--- src/rtl/cache_mem_pkg.sv ---
// Shared types and constants for the cache/main-memory arbiter.
// Contents: arbiter FSM state enum, fill owner enum, burst geometry
// constants and the burst word-address helper.
package cache_mem_pkg;

  localparam int DATA_W      = 16;
  localparam int ADDR_W      = 16;
  localparam int BURST_LEN   = 8;
  localparam int MEM_LATENCY = 4;
  localparam int WORD_IDX_W  = 3;
  // Block base = addr[15:4]: word index (3 bits) plus byte-in-word bit below it.
  localparam int BASE_W      = ADDR_W - WORD_IDX_W - 1;

  typedef enum logic [1:0] {
    ST_IDLE    = 2'd0,
    ST_WRITE   = 2'd1,
    ST_IC_FILL = 2'd2,
    ST_DC_FILL = 2'd3
  } arb_state_t;

  typedef enum logic {
    FILL_IC = 1'b0,
    FILL_DC = 1'b1
  } fill_owner_t;

  function automatic logic [ADDR_W-1:0] burst_word_addr(
    input logic [BASE_W-1:0]     base,
    input logic [WORD_IDX_W-1:0] idx
  );
    return {base, idx, 1'b0};
  endfunction

endpackage

--- src/rtl/mem_burst_gen.sv ---
// Burst address generator and return counter for one cache block fill.
// Ports:
//   clk, rst        clock, synchronous active-high reset
//   start           grant pulse: latch block base, clear counters
//   start_base      block base address (addr[15:4]) of the granted fill
//   fill_active     arbiter is in a fill state
//   ret_valid       read data returned to the owning cache this cycle
//   issue_active    a burst read is issued this cycle
//   issue_addr      word address of the read being issued
//   burst_done      the last word of the block is returning this cycle
module mem_burst_gen
  import cache_mem_pkg::*;
(
  input  logic              clk,
  input  logic              rst,
  input  logic              start,
  input  logic [BASE_W-1:0] start_base,
  input  logic              fill_active,
  input  logic              ret_valid,
  output logic              issue_active,
  output logic [ADDR_W-1:0] issue_addr,
  output logic              burst_done
);

  logic [BASE_W-1:0]     base_q;
  logic [WORD_IDX_W-1:0] issue_idx_q, issue_idx_d;
  logic                  issue_done_q, issue_done_d;
  logic [WORD_IDX_W-1:0] ret_cnt_q, ret_cnt_d;

  localparam logic [WORD_IDX_W-1:0] LAST_IDX = WORD_IDX_W'(BURST_LEN - 1);

  // Base is pure data: captured on grant, never reset.
  always_ff @(posedge clk) begin
    if (start) begin
      base_q <= start_base;
    end
  end

  always_comb begin
    issue_idx_d  = issue_idx_q;
    issue_done_d = issue_done_q;
    ret_cnt_d    = ret_cnt_q;
    if (start) begin
      issue_idx_d  = '0;
      issue_done_d = 1'b0;
      ret_cnt_d    = '0;
    end else if (fill_active) begin
      if (issue_active) begin
        // Index saturates on the last word; issue_done stops further reads.
        if (issue_idx_q == LAST_IDX) begin
          issue_done_d = 1'b1;
        end else begin
          issue_idx_d = issue_idx_q + 1'b1;
        end
      end
      if (ret_valid) begin
        ret_cnt_d = ret_cnt_q + 1'b1;
      end
    end
  end

  always_ff @(posedge clk) begin
    if (rst) begin
      issue_idx_q  <= '0;
      issue_done_q <= 1'b0;
      ret_cnt_q    <= '0;
    end else begin
      issue_idx_q  <= issue_idx_d;
      issue_done_q <= issue_done_d;
      ret_cnt_q    <= ret_cnt_d;
    end
  end

  assign issue_active = fill_active & ~issue_done_q;
  assign issue_addr   = burst_word_addr(base_q, issue_idx_q);
  assign burst_done   = ret_valid & (ret_cnt_q == LAST_IDX);

endmodule

--- src/rtl/cache_mem_arbiter.sv ---
// Arbiter between the I-cache / D-cache fill FSMs and a single pipelined
// main memory. Grants block fills (8-word read bursts) and D-cache
// write-through stores, and routes returning read data to the fill owner.
// Ports:
//   clk, rst                         clock, synchronous active-high reset
//   ic_read_req, ic_addr             I-cache fill request / miss address
//   ic_mem_data, ic_mem_valid        fill data to I-cache
//   ic_wait                          I-cache request pending, not granted
//   dc_read_req, dc_addr             D-cache fill request / miss or store address
//   dc_write_req, dc_wdata           D-cache write-through store
//   dc_mem_data, dc_mem_valid        fill data to D-cache
//   dc_write_done                    one-cycle pulse: store issued
//   dc_wait                          D-cache request pending
//   mem_enable, mem_wr, mem_addr,
//   mem_wdata                        memory command
//   mem_rdata, mem_rdata_valid       memory read return
// Configuration macro: ARB_ROUND_ROBIN_EN
//   undefined: fixed priority dc_write_req > dc_read_req > ic_read_req
//   defined:   write highest; simultaneous fill requests alternate owners
module cache_mem_arbiter
  import cache_mem_pkg::*;
(
  input  logic              clk,
  input  logic              rst,
  input  logic              ic_read_req,
  input  logic [ADDR_W-1:0] ic_addr,
  output logic [DATA_W-1:0] ic_mem_data,
  output logic              ic_mem_valid,
  output logic              ic_wait,
  input  logic              dc_read_req,
  input  logic [ADDR_W-1:0] dc_addr,
  input  logic              dc_write_req,
  input  logic [DATA_W-1:0] dc_wdata,
  output logic [DATA_W-1:0] dc_mem_data,
  output logic              dc_mem_valid,
  output logic              dc_write_done,
  output logic              dc_wait,
  output logic              mem_enable,
  output logic              mem_wr,
  output logic [ADDR_W-1:0] mem_addr,
  output logic [DATA_W-1:0] mem_wdata,
  input  logic [DATA_W-1:0] mem_rdata,
  input  logic              mem_rdata_valid
);

  arb_state_t        state_q, state_d;
  logic              start;
  logic [BASE_W-1:0] start_base;
  logic              fill_active;
  logic              issue_active;
  logic [ADDR_W-1:0] issue_addr;
  logic              burst_done;
  logic              unused_addr_bits;

  // Byte-in-block bits of the fill address and the store byte bit are not used.
  assign unused_addr_bits = ^{ic_addr[3:0], dc_addr[0]};

`ifdef ARB_ROUND_ROBIN_EN
  fill_owner_t last_fill_q;

  // Reset behaves as if the D-cache had the previous fill, so the first
  // contested grant after reset goes to the I-cache.
  always_ff @(posedge clk) begin
    if (rst) begin
      last_fill_q <= FILL_DC;
    end else if (start) begin
      last_fill_q <= (state_d == ST_IC_FILL) ? FILL_IC : FILL_DC;
    end
  end
`endif

  always_ff @(posedge clk) begin
    if (rst) begin
      state_q <= ST_IDLE;
    end else begin
      state_q <= state_d;
    end
  end

  always_comb begin
    state_d = state_q;
    case (state_q)
      ST_IDLE: begin
        if (dc_write_req) begin
          state_d = ST_WRITE;
        end else if (dc_read_req && ic_read_req) begin
`ifdef ARB_ROUND_ROBIN_EN
          state_d = (last_fill_q == FILL_DC) ? ST_IC_FILL : ST_DC_FILL;
`else
          state_d = ST_DC_FILL;
`endif
        end else if (dc_read_req) begin
          state_d = ST_DC_FILL;
        end else if (ic_read_req) begin
          state_d = ST_IC_FILL;
        end
      end
      ST_WRITE: state_d = ST_IDLE;
      ST_IC_FILL, ST_DC_FILL: begin
        if (burst_done) begin
          state_d = ST_IDLE;
        end
      end
      default: state_d = ST_IDLE;
    endcase
  end

  assign start       = (state_q == ST_IDLE) &&
                       ((state_d == ST_IC_FILL) || (state_d == ST_DC_FILL));
  assign start_base  = (state_d == ST_IC_FILL) ? ic_addr[ADDR_W-1:4] : dc_addr[ADDR_W-1:4];
  assign fill_active = (state_q == ST_IC_FILL) || (state_q == ST_DC_FILL);

  mem_burst_gen u_burst (
    .clk          (clk),
    .rst          (rst),
    .start        (start),
    .start_base   (start_base),
    .fill_active  (fill_active),
    .ret_valid    (ic_mem_valid | dc_mem_valid),
    .issue_active (issue_active),
    .issue_addr   (issue_addr),
    .burst_done   (burst_done)
  );

  always_comb begin
    mem_enable    = 1'b0;
    mem_wr        = 1'b0;
    mem_addr      = '0;
    mem_wdata     = '0;
    dc_write_done = 1'b0;
    case (state_q)
      ST_WRITE: begin
        mem_enable    = 1'b1;
        mem_wr        = 1'b1;
        mem_addr      = {dc_addr[ADDR_W-1:1], 1'b0};
        mem_wdata     = dc_wdata;
        dc_write_done = 1'b1;
      end
      ST_IC_FILL, ST_DC_FILL: begin
        if (issue_active) begin
          mem_enable = 1'b1;
          mem_addr   = issue_addr;
        end
      end
      default: ;
    endcase
  end

  // Returns outside a fill (IDLE/WRITE, stale after reset) are dropped.
  assign ic_mem_valid = mem_rdata_valid & (state_q == ST_IC_FILL);
  assign dc_mem_valid = mem_rdata_valid & (state_q == ST_DC_FILL);
  assign ic_mem_data  = mem_rdata;
  assign dc_mem_data  = mem_rdata;

  assign ic_wait = ic_read_req & (state_q != ST_IC_FILL);
  assign dc_wait = (dc_read_req & (state_q != ST_DC_FILL)) | (dc_write_req & ~dc_write_done);

endmodule
--- config.mk ---
export PLATFORM = ihp-sg13g2
export DESIGN_NAME = cache_mem_arbiter
export DESIGN_NICKNAME = d
export VERILOG_FILES = /design/src/rtl/cache_mem_pkg.sv /design/src/rtl/mem_burst_gen.sv /design/src/rtl/cache_mem_arbiter.sv
export SDC_FILE = /design/constraint.sdc
export NUM_CORES = 1
export LEC_CHECK = 0
export ABC_AREA = 1
export BUFFER_PORTS_ARGS = -buffer_cell sg13g2_buf_4
export CAP_MARGIN = 20
export CORE_MARGIN = 20
export CORE_UTILIZATION = 46
export DETAILED_ROUTE_END_ITERATION = 8
export PLACE_DENSITY = 0.88
export SETUP_SLACK_MARGIN = 0.15
export SYNTH_ARGS = -nofsm -noshare
export SYNTH_HDL_FRONTEND = slang
export SYNTH_SLANG_ARGS = --single-unit
export TNS_END_PERCENT = 1
--- constraint.sdc ---
create_clock -name clk -period 1.5 [get_ports clk]
set_input_delay 0.3 -clock clk [delete_from_list [all_inputs] [get_ports clk]]
set_output_delay 0.3 -clock clk [all_outputs]
set_load 0.03 [all_outputs]
== After elaboration in Yosys (flattened, before gate mapping) ==
Cells that the tools add are included.
Storage, ports and cells
  output and inout port bits: 71
  word-level logic and storage cells: 51
  input port bits: 70
  register bits after elaboration: 21
Cells by class
  bitwise operators: 12
  equality and inequality tests: 9
  add/subtract/negate cells: 2
  reductions and logical operators: 10
  muxes and demuxes: 13
Operator list (number)
  $mux W16: 2
  $pmux W16 S2: 1
  $mux W12: 1
  $mux W2: 5
  $eq A2 B2 Y1 const B: 4
  $and A1 B1 Y1: 7
  $add A3 B1 Y3 const B: 2
  $eq A3 B3 Y1 const B: 2
  $pmux W2 S3: 1
  $reduce_and A3 Y1: 2
  $ne A2 B2 Y1 const B: 2
  $reduce_or A2 Y1: 2
  $not A1 Y1: 3
  $eq A2 B1 Y1 const B: 1
  $logic_and A1 B1 Y1: 2
  $logic_not A2 Y1: 1
  $logic_or A1 B1 Y1: 2
  $mux W1: 2
  $or A1 B1 Y1: 2
  $pmux W1 S2: 1
  $reduce_and A2 Y1: 1

== Longest topological paths before layout ==
Gate-level depths: netlist of the first run.
  depth in word-level cells: 10
  depth in mapped cells: 10
  mapped depth without buffers: 9

== Cells and area by module ==
Synthesis of the first run repeated with hierarchy kept, for this count alone.
Second synthesis, totals
  cell total of the unflattened synthesis: 239
  area total of the unflattened synthesis: 2935.7 µm²
Modules (own cells, without submodules)
  mem_burst_gen: area each 1475.1 µm², instances 1, cells each 69
  cache_mem_arbiter: area each 1460.6 µm², instances 1, cells each 170

== Worst setup path before layout of the first run ==
Ideal clock, no wire load.
  path kind: reg2out
  start point: register state_q[0]
  end point: output port mem_wdata[10]
  cell stages (with the launch flop): 7
  path slack: 0.237 ns
  buffers on the path: 2
  arrival: 0.963 ns
  data required time: 1.200 ns
  cells stage by stage: dfrbpq_1 inv_2 nor2_2 inv_1 buf_2 buf_2 nor2b_1
On the way
  word-level cells in the longest chain between the ends: 2
Ends and longest elaborated chain
  from (decl): RTL line cache_mem_arbiter.sv:46  | arb_state_t state_q, state_d;
  from (signal assigned): RTL line cache_mem_arbiter.sv:76  | state_q <= state_d;
  $eq A2 B1 Y1: RTL line cache_mem_arbiter.sv:131  | case (state_q)
  $mux W16: RTL line cache_mem_arbiter.sv:131
  to (decl): RTL line cache_mem_arbiter.sv:41  | output logic [DATA_W-1:0] mem_wdata,
Every way passes these cells.

== Worst setup path in the final report of the first run ==
  start point: register state_q[0]
  end point: output port mem_wdata[12]
The elaborated chain is that of the path after synthesis.

==> results of run 1 <==
layout by cell type (no fill, tap or decap):
cell type / count
buf_4: 95
nand2_1: 49
inv_1: 25
nor2_1: 25
nand2_2: 24
tiehi: 21
dfrbpq_1: 19
nor2b_1: 17
nor3_1: 16
o21ai_1: 15
buf_1: 7
a21oi_1: 6
nor2_2: 5
buf_2: 4
dfrbpq_2: 2
inv_2: 1
inv_4: 1
a21o_1: 1
nand2b_1: 1
nand3_1: 1
nor2b_2: 1
nand2b_2: 1
xnor2_1: 1
tielo: 1
metrics by stage:
stage          hold slack, ns  util (%)  total power, mW  std cells
3_3_place_gp            0.281      68.0             1.44        329
6_report                0.240      70.2             1.71        339
4_1_cts                 0.235      69.8             1.72        339
2_1_floorplan           0.271         -             1.29        274
3_5_place_dp            0.284      68.0             1.46        329
5_1_grt                 0.238      70.2             1.79        339
flip-flops by register name, summed over array words and instances, names as in the netlist:
| register | cells |
|---|---|
| state_q | 2 |
| u_burst.base_q | 12 |
| u_burst.issue_done_q | 1 |
| u_burst.issue_idx_q | 3 |
| u_burst.ret_cnt_q | 3 |
worst max path at each step:
| stage | from | to | slack, ns | depth (start not counted) |
|---|---|---|---|---|
| after global placement | state_q[1]$_SDFF_PP0_ | mem_addr[7] | 0.27 | 6 |
| after detailed placement | state_q[0]$_SDFF_PP0_ | mem_wdata[12] | 0.24 | 7 |
| after floorplan | state_q[0]$_SDFF_PP0_ | mem_wdata[10] | 0.24 | 6 |
| after global routing | state_q[0]$_SDFF_PP0_ | mem_wdata[12] | 0.13 | 7 |
| final | state_q[0]$_SDFF_PP0_ | mem_wdata[12] | 0.19 | 7 |
| after CTS | state_q[0]$_SDFF_PP0_ | mem_addr[10] | 0.15 | 6 |
kinds of logic after synthesis:
group                  after synthesis  share of synthesized area [%]
AND/OR/NAND/NOR                    140                           40.5
AO/OA/AOI/OAI                       22                           6.87
flip-flops                          21                           34.8
other                                2                          0.491
XOR/XNOR                             1                          0.491
buffers and inverters               68                           16.9
metal layers:
metal   vias to the layer above  GRT usage, %  share of wire, %
Metal2                      673          17.1                53
Metal1                      901             -                 -
Metal5                        -             0                 0
Metal4                        0         0.167               1.2
Metal3                       26          10.2                46
power groups by stage:
| stage | sequential (mW) | combinational, mW | clock [mW] |
|---|---|---|---|
| 5_1_grt | 0.926 | 0.586 | 0.280 |
| 6_report | 0.920 | 0.538 | 0.253 |
| 2_1_floorplan | 0.917 | 0.376 | 0 |
| 3_5_place_dp | 0.928 | 0.531 | 0 |
| 3_3_place_gp | 0.925 | 0.520 | 0 |
| 4_1_cts | 0.920 | 0.537 | 0.260 |
final cells by class:
class | count | area share (%)
clock buffer | 5 | 1.72
clock inverter | 3 | 0.386
inverter | 24 | 3.26
multi-input combinational | 163 | 33.5
sequential | 21 | 24.4
tie | 22 | 3.78
timing repair buffer | 101 | 33.0
synth_stat cells (all sizes together) (2+ instances only):
master  number
a21oi        6
buf         44
dfrbpq      21
inv         24
nand2       73
nand2b       2
nor2        30
nor2b       18
nor3        16
o21ai       15
worst max-delay path: cells and delay by family (launching register included):
family	cells	cell delay [ns]
buffers and inverters	5	0.42
DFF	1	0.22
and+or+nand+nor	2	0.17
timing repair:
item / in CTS / in global routing
hold buffers: 0 / 0
pin swaps: 1 / 1
setup buffers: 2 / 0
endpoints found under the setup margin: 24 / 24
gates resized for setup: 5 / 6
==> impl_metrics.yaml, run 1 <==
sta:
  timing.fmax_mhz: 766
  finalHoldViolCount: 0
  relSlewSlack_pct: 93.3
  rsz0062_at_grt: "true"
  fin_ws_ns: 0.194
  finalSetupViolations: 0
  tightest_slew_ns: 0.167
  finClkSkew_ns: 0.00226
  drv_fanout: 0
  period_minus_slack_ns: 1.31
  setup_tns_ns: 0
  fin_crit_sh_pct: 87.0
  maxSlewViolCount: 0
route:
  drt_iter0_drc: 48
  metal3WireLength_mm: 3.24
  wl_metal2_mm: 3.73
  vias: 1600
  drc_errors: 0
  wl_per_cell_um: 20.8
  wl_metal4_um: 87
  postRouteAntennaNets: 0
  routed_wl_mm: 7.05
  first_pass_iters: 4
  post_drt_via_cell_ratio: 4.72
place:
  dpl_cell_area_um2: 4100
  place_ws_ns: 0.239
  numPortBuffers: 86
  gp_congestion: 0.528
  dp_hpwl_mm: 6.07
logic_synthesis:
  synth_top_area_cell: "dfrbpq_1"
  avgSynthCellArea_um2: 11.6
  synthCells: 254
  yosysTopAreaCellShare_pct: 34.8
  synth_area_leaders: "dfrbpq_1 (35%), nand2_1 (12%), buf_1 (9.1%)"
  syn_area_um2: 2960
  yosysSeqAreaShare_pct: 34.8
  yosys_warnings: 1
  ys_ff_latch: 21
  yosysUniqueCellTypes: 23
  synth_flop_cell: "dfrbpq_1"
power_and_ir_drop:
  p_per_area_nw_per_um2: 405
  ir_drop_uv: 6110
  switching_share_pct: 26.1
  combinationalPowerShare_pct: 31.4
  leakagePower_nw: 143
  p_seq_share_pct: 53.8
  internal-power_mw: 1.27
  p_clk_share_pct: 14.8
  switchingPower_mw: 0.447
die:
  coreArea_um2: 6020
  row_count: 20
  die_area_um2: 14400
  io_pins: 141
  die_w_um: 120
  die_y_um: 120
  tapCellCount: 0
  initial_core_util_pct: 49.1
global_routing:
  grt_pass1_wl_mm: 10.7
  grt.overflow.total: 0
  grt_pass1_vias: 1690
  antenna_found_initial: 0
  grt_use_total_pct: 6.65
  grt_max_degree: 9
critical_path:
  reg2reg_slack_ns: 0.40
  r2r_start: "state_q[1]$_SDFF_PP0_"
  path_cells: "inv_2 -> nor2_2 -> inv_4 -> buf_4 -> buf_2 -> nor2b_1 -> buf_4"
  critPathRequiredTime_ns: 1.20
  r2r-end: "u_burst.base_q[3]$_DFFE_PP_"
  worstSetupEndpointType: "output port"
  crit_top_cell: "buf_4"
  start_kind: "register"
  cp_slowest_stage_delay_ns: 0.22
  rr_worst_depth: 7
  path_max_fanout: 6
  cp_slowest_cell: "dfrbpq_2"
  crit_type: "register to output port"
  cp.arrival_ns: 1.01
clock_network:
  cts_made_buffers: 5
  worstSkewPairLatency_ns: 0.19
  h-tree-depth: 2
  clk_pin_slew_ns: 0.04
  clockBufferDepth: 2
  tritoncts: "built"
  clkSinkCount: 21
  root_buffer: "buf_4"
min_path:
  worstHoldEndpoint: "state_q[1]$_SDFF_PP0_"
  hold_depth: 2
  min_path_type: "primary input to register"
  worstHoldStart: "rst"
finish:
  drive_gt1_share_pct: 39.5
  area_growth_pct: 42.9
  antenna_cells: 0
  nFillCells: 321
  fin_area_um2: 4230
  multi_input_area_um2: 1420
  nets: 408
  seqCellArea_um2: 1030
outcome:
  status: "finished clean"
job:
  drv_cap: 0
(Power assumes the default switching activity.)
==> run 2: changes to the inputs <==
--- a/config.mk
+++ b/config.mk
@@ -5,13 +5,14 @@
 export SDC_FILE = /design/constraint.sdc
 export NUM_CORES = 1
 export LEC_CHECK = 0
-export ABC_AREA = 1
 export BUFFER_PORTS_ARGS = -buffer_cell sg13g2_buf_4
 export CAP_MARGIN = 20
+export CELL_PAD_IN_SITES_DETAIL_PLACEMENT = 1
+export CELL_PAD_IN_SITES_GLOBAL_PLACEMENT = 1
 export CORE_MARGIN = 20
-export CORE_UTILIZATION = 46
+export CORE_UTILIZATION = 29
 export DETAILED_ROUTE_END_ITERATION = 8
-export PLACE_DENSITY = 0.88
+export PLACE_DENSITY_LB_ADDON = 0.1
 export SETUP_SLACK_MARGIN = 0.15
 export SYNTH_ARGS = -nofsm -noshare
 export SYNTH_HDL_FRONTEND = slang
==> run 2 against run 1 <==
  * Worst hold slack got worse by 0.0062 ns
  * Via count decreased by 3.8%
  * Critical endpoint is now mem_addr[14]
  * Count of clock-buffer cells in the layout unchanged
  * Design area decreased by 6.6%
  * Synthesized cell count decreased by 21%
  * Clock power increased by 5%
  * Non-clock buffer count increased by 9
==> impl_metrics.yaml, run 2 <==
outcome:
  status: "finished clean"
critical_path:
  path_delay_family: "buffers and inverters"
  path_max_fanout: 8
  start_kind: "register"
  cp.arrival_ns: 0.97
  worstSetupEndpointType: "output port"
  cp_slowest_cell: "dfrbpq_2"
  critPathRequiredTime_ns: 1.20
  cp_slowest_stage_delay_ns: 0.23
  critical_path_buf_inv_count: 3
  crit_type: "register to output port"
  path_cells: "nor2b_2 -> buf_2 -> a22oi_1 -> inv_1 -> buf_4"
finish:
  nets: 361
  fin_area_um2: 3950
  nFillCells: 627
  multi_input_area_um2: 1100
  reg_top3: "u_burst.base_q x12, u_burst.issue_idx_q x3, u_burst.ret_cnt_q x3"
  regMostFlops: "u_burst.base_q"
  area_growth_pct: 52.7
  seqCellArea_um2: 1030
  final_cell_count_no_fill: 292
  mostFrequentLayoutCells: "buf_4 (93), a22oi_1 (26), o21ai_1 (24)"
  final_common_cell: "buf_4"
  largest_register_ffs: 12
  drive_gt1_share_pct: 34.2
  antenna_cells: 0
logic_synthesis:
  muxShareOfSynthArea_pct: 0
  syn_area_um2: 2590
  synth_compound_area_share_pct: 21.4
  yosysTopAreaCellShare_pct: 39.8
  synth_xor_area_share_pct: 1.68
  synth_area_leaders: "dfrbpq_1 (40%), buf_1 (12%), a22oi_1 (11%)"
  synthSimpleGateAreaFrac_pct: 19.0
  yosysSeqAreaShare_pct: 39.8
  synth.most_common_cell: "buf_1"
  synth_comb_area_leader: "compound AO/OA/AOI/OAI gates"
  yosys_warnings: 1
  synth_flop_cell: "dfrbpq_1"
  yosysUniqueCellTypes: 23
  synth_commonest_cells: "buf_1 (43), a22oi_1 (26), o21ai_1 (24)"
  synthCells: 201
  synth_top_area_cell: "dfrbpq_1"
  ys_ff_latch: 21
  avgSynthCellArea_um2: 12.9
power_and_ir_drop:
  leakagePower_nw: 290
  p_total_mw: 1.65
  ir_drop_uv: 2860
  p_per_area_nw_per_um2: 419
sta:
  maxSlewViolCount: 0
  finalHoldViolCount: 0
  timing.fmax_mhz: 785
  finClkSkew_ns: 0.00405
  relSlewSlack_pct: 90.4
  setup_tns_ns: 0
  worst_hold_slack_ns: 0.234
  tightest_slew_ns: 0.240
  drv_fanout: 0
  fin_crit_sh_pct: 84.9
  finalSetupViolations: 0
  period_minus_slack_ns: 1.27
  rsz0062_at_grt: "true"
clock_network:
  tritoncts: "built"
  clk_pin_slew_ns: 0.05
  worstSkewPairLatency_ns: 0.19
  clkSinkCount: 21
  root_buffer: "buf_4"
  cts_made_buffers: 5
  clockBufferDepth: 2
  h-tree-depth: 2
place:
  gp_congestion: 0.541
  dpl_cell_area_um2: 3810
  numPortBuffers: 86
  placed_cells: 283
  dp_hpwl_mm: 6.55
die:
  row_count: 24
  die_y_um: 134
  initial_core_util_pct: 30.3
  die_w_um: 134
  io_pins: 141
  tapCellCount: 0
  die_area_um2: 18100
  coreArea_um2: 8530
global_routing:
  antenna_found_initial: 0
  grt_pass1_wl_mm: 11.5
  grt_pass1_vias: 1675
  grt_max_degree: 9
  grt.overflow.total: 0
  grt_use_total_pct: 5.89
route:
  drt_iter0_drc: 55
  routed.top_layer: "Metal4"
  wl_metal4_um: 30
  first_pass_iters: 2
  metal3WireLength_mm: 3.91
  drc_errors: 0
  postRouteAntennaNets: 0
  wl_per_cell_um: 26.3
  post_drt_via_cell_ratio: 5.27
  wl_metal2_mm: 3.73
  routed_wl_mm: 7.67
  vias: 1539
min_path:
  min_path_type: "primary input to register"
job:
  drv_cap: 0
## run 2: changes by cell type after synthesis, moves of 13 or more
| cell | previous run | this run |
|---|---|---|
| nor2b_1 | 17 | 3 |
| nand2_1 | 49 | 5 |
| nand2_2 | 24 | 0 |
| nor3_1 | 16 | 3 |
| and2_1 | 0 | 18 |
| nor2_1 | 25 | 8 |
| a22oi_1 | 0 | 26 |
## run 2: cells by family after synthesis
logic type / after synthesis
compound gates: 56
xor+xnor: 3
buf+inv: 65
flops: 21
other cells: 2
simple gates: 54
## run 2: repair_timing
item	in CTS	in global routing
gates resized for setup	9	3
endpoints found under the setup margin	32	9
hold buffers	0	0
setup buffers	1	0
pin swaps	0	0
## run 2: report_power, final
part / internal (mW) / switching [mW]
logic: 0.233 / 0.254
registers: 0.865 / 0.0348
clock network: 0.129 / 0.137
## run 2: final cells by class
type,instances,share of cell area [%]
Timing Repair Buffer,110,37.3
Multi-Input combinational cell,113,27.8
Sequential cell,21,26.1
Tie cell,22,4.04
Inverter,18,2.48
Clock buffer,5,1.84
Clock inverter,3,0.414
## run 2: worst paths after layout
kind	from	slack [ns]	end	cells past startpoint
max reg2reg	state_q[0]$_SDFF_PP0_	0.42	u_burst.base_q[10]$_DFFE_PP_	5
max	state_q[1]$_SDFF_PP0_	0.23	mem_addr[14]	5
min	rst	0.23	state_q[1]$_SDFF_PP0_	2
min reg2reg	u_burst.base_q[3]$_DFFE_PP_	0.30	u_burst.base_q[3]$_DFFE_PP_	2
## run 2: metal layers
metal,track usage (%),vias to the layer above
Metal1,-,822
Metal2,13.9,705
Metal4,0.0797,0
Metal5,0,-
Metal3,10.1,12
## run 2: stage by stage
step,util (%),setup WS (ns)
final,46.3,0.227
after detailed placement,44.6,0.146
after global placement,44.6,0.179
after global routing,46.3,0.143
after floorplan,-,0.307
after CTS,46.0,0.179
## run 2: worst register-to-register path, delay by kind of cell (launching register included)
| family | cells | stage delay [ns] |
|---|---|---|
| buffers and inverters | 2 | 0.31 |
| AND/OR/NAND/NOR | 1 | 0.25 |
| AO/OA/AOI/OAI | 2 | 0.22 |
| flip-flops | 1 | 0.18 |
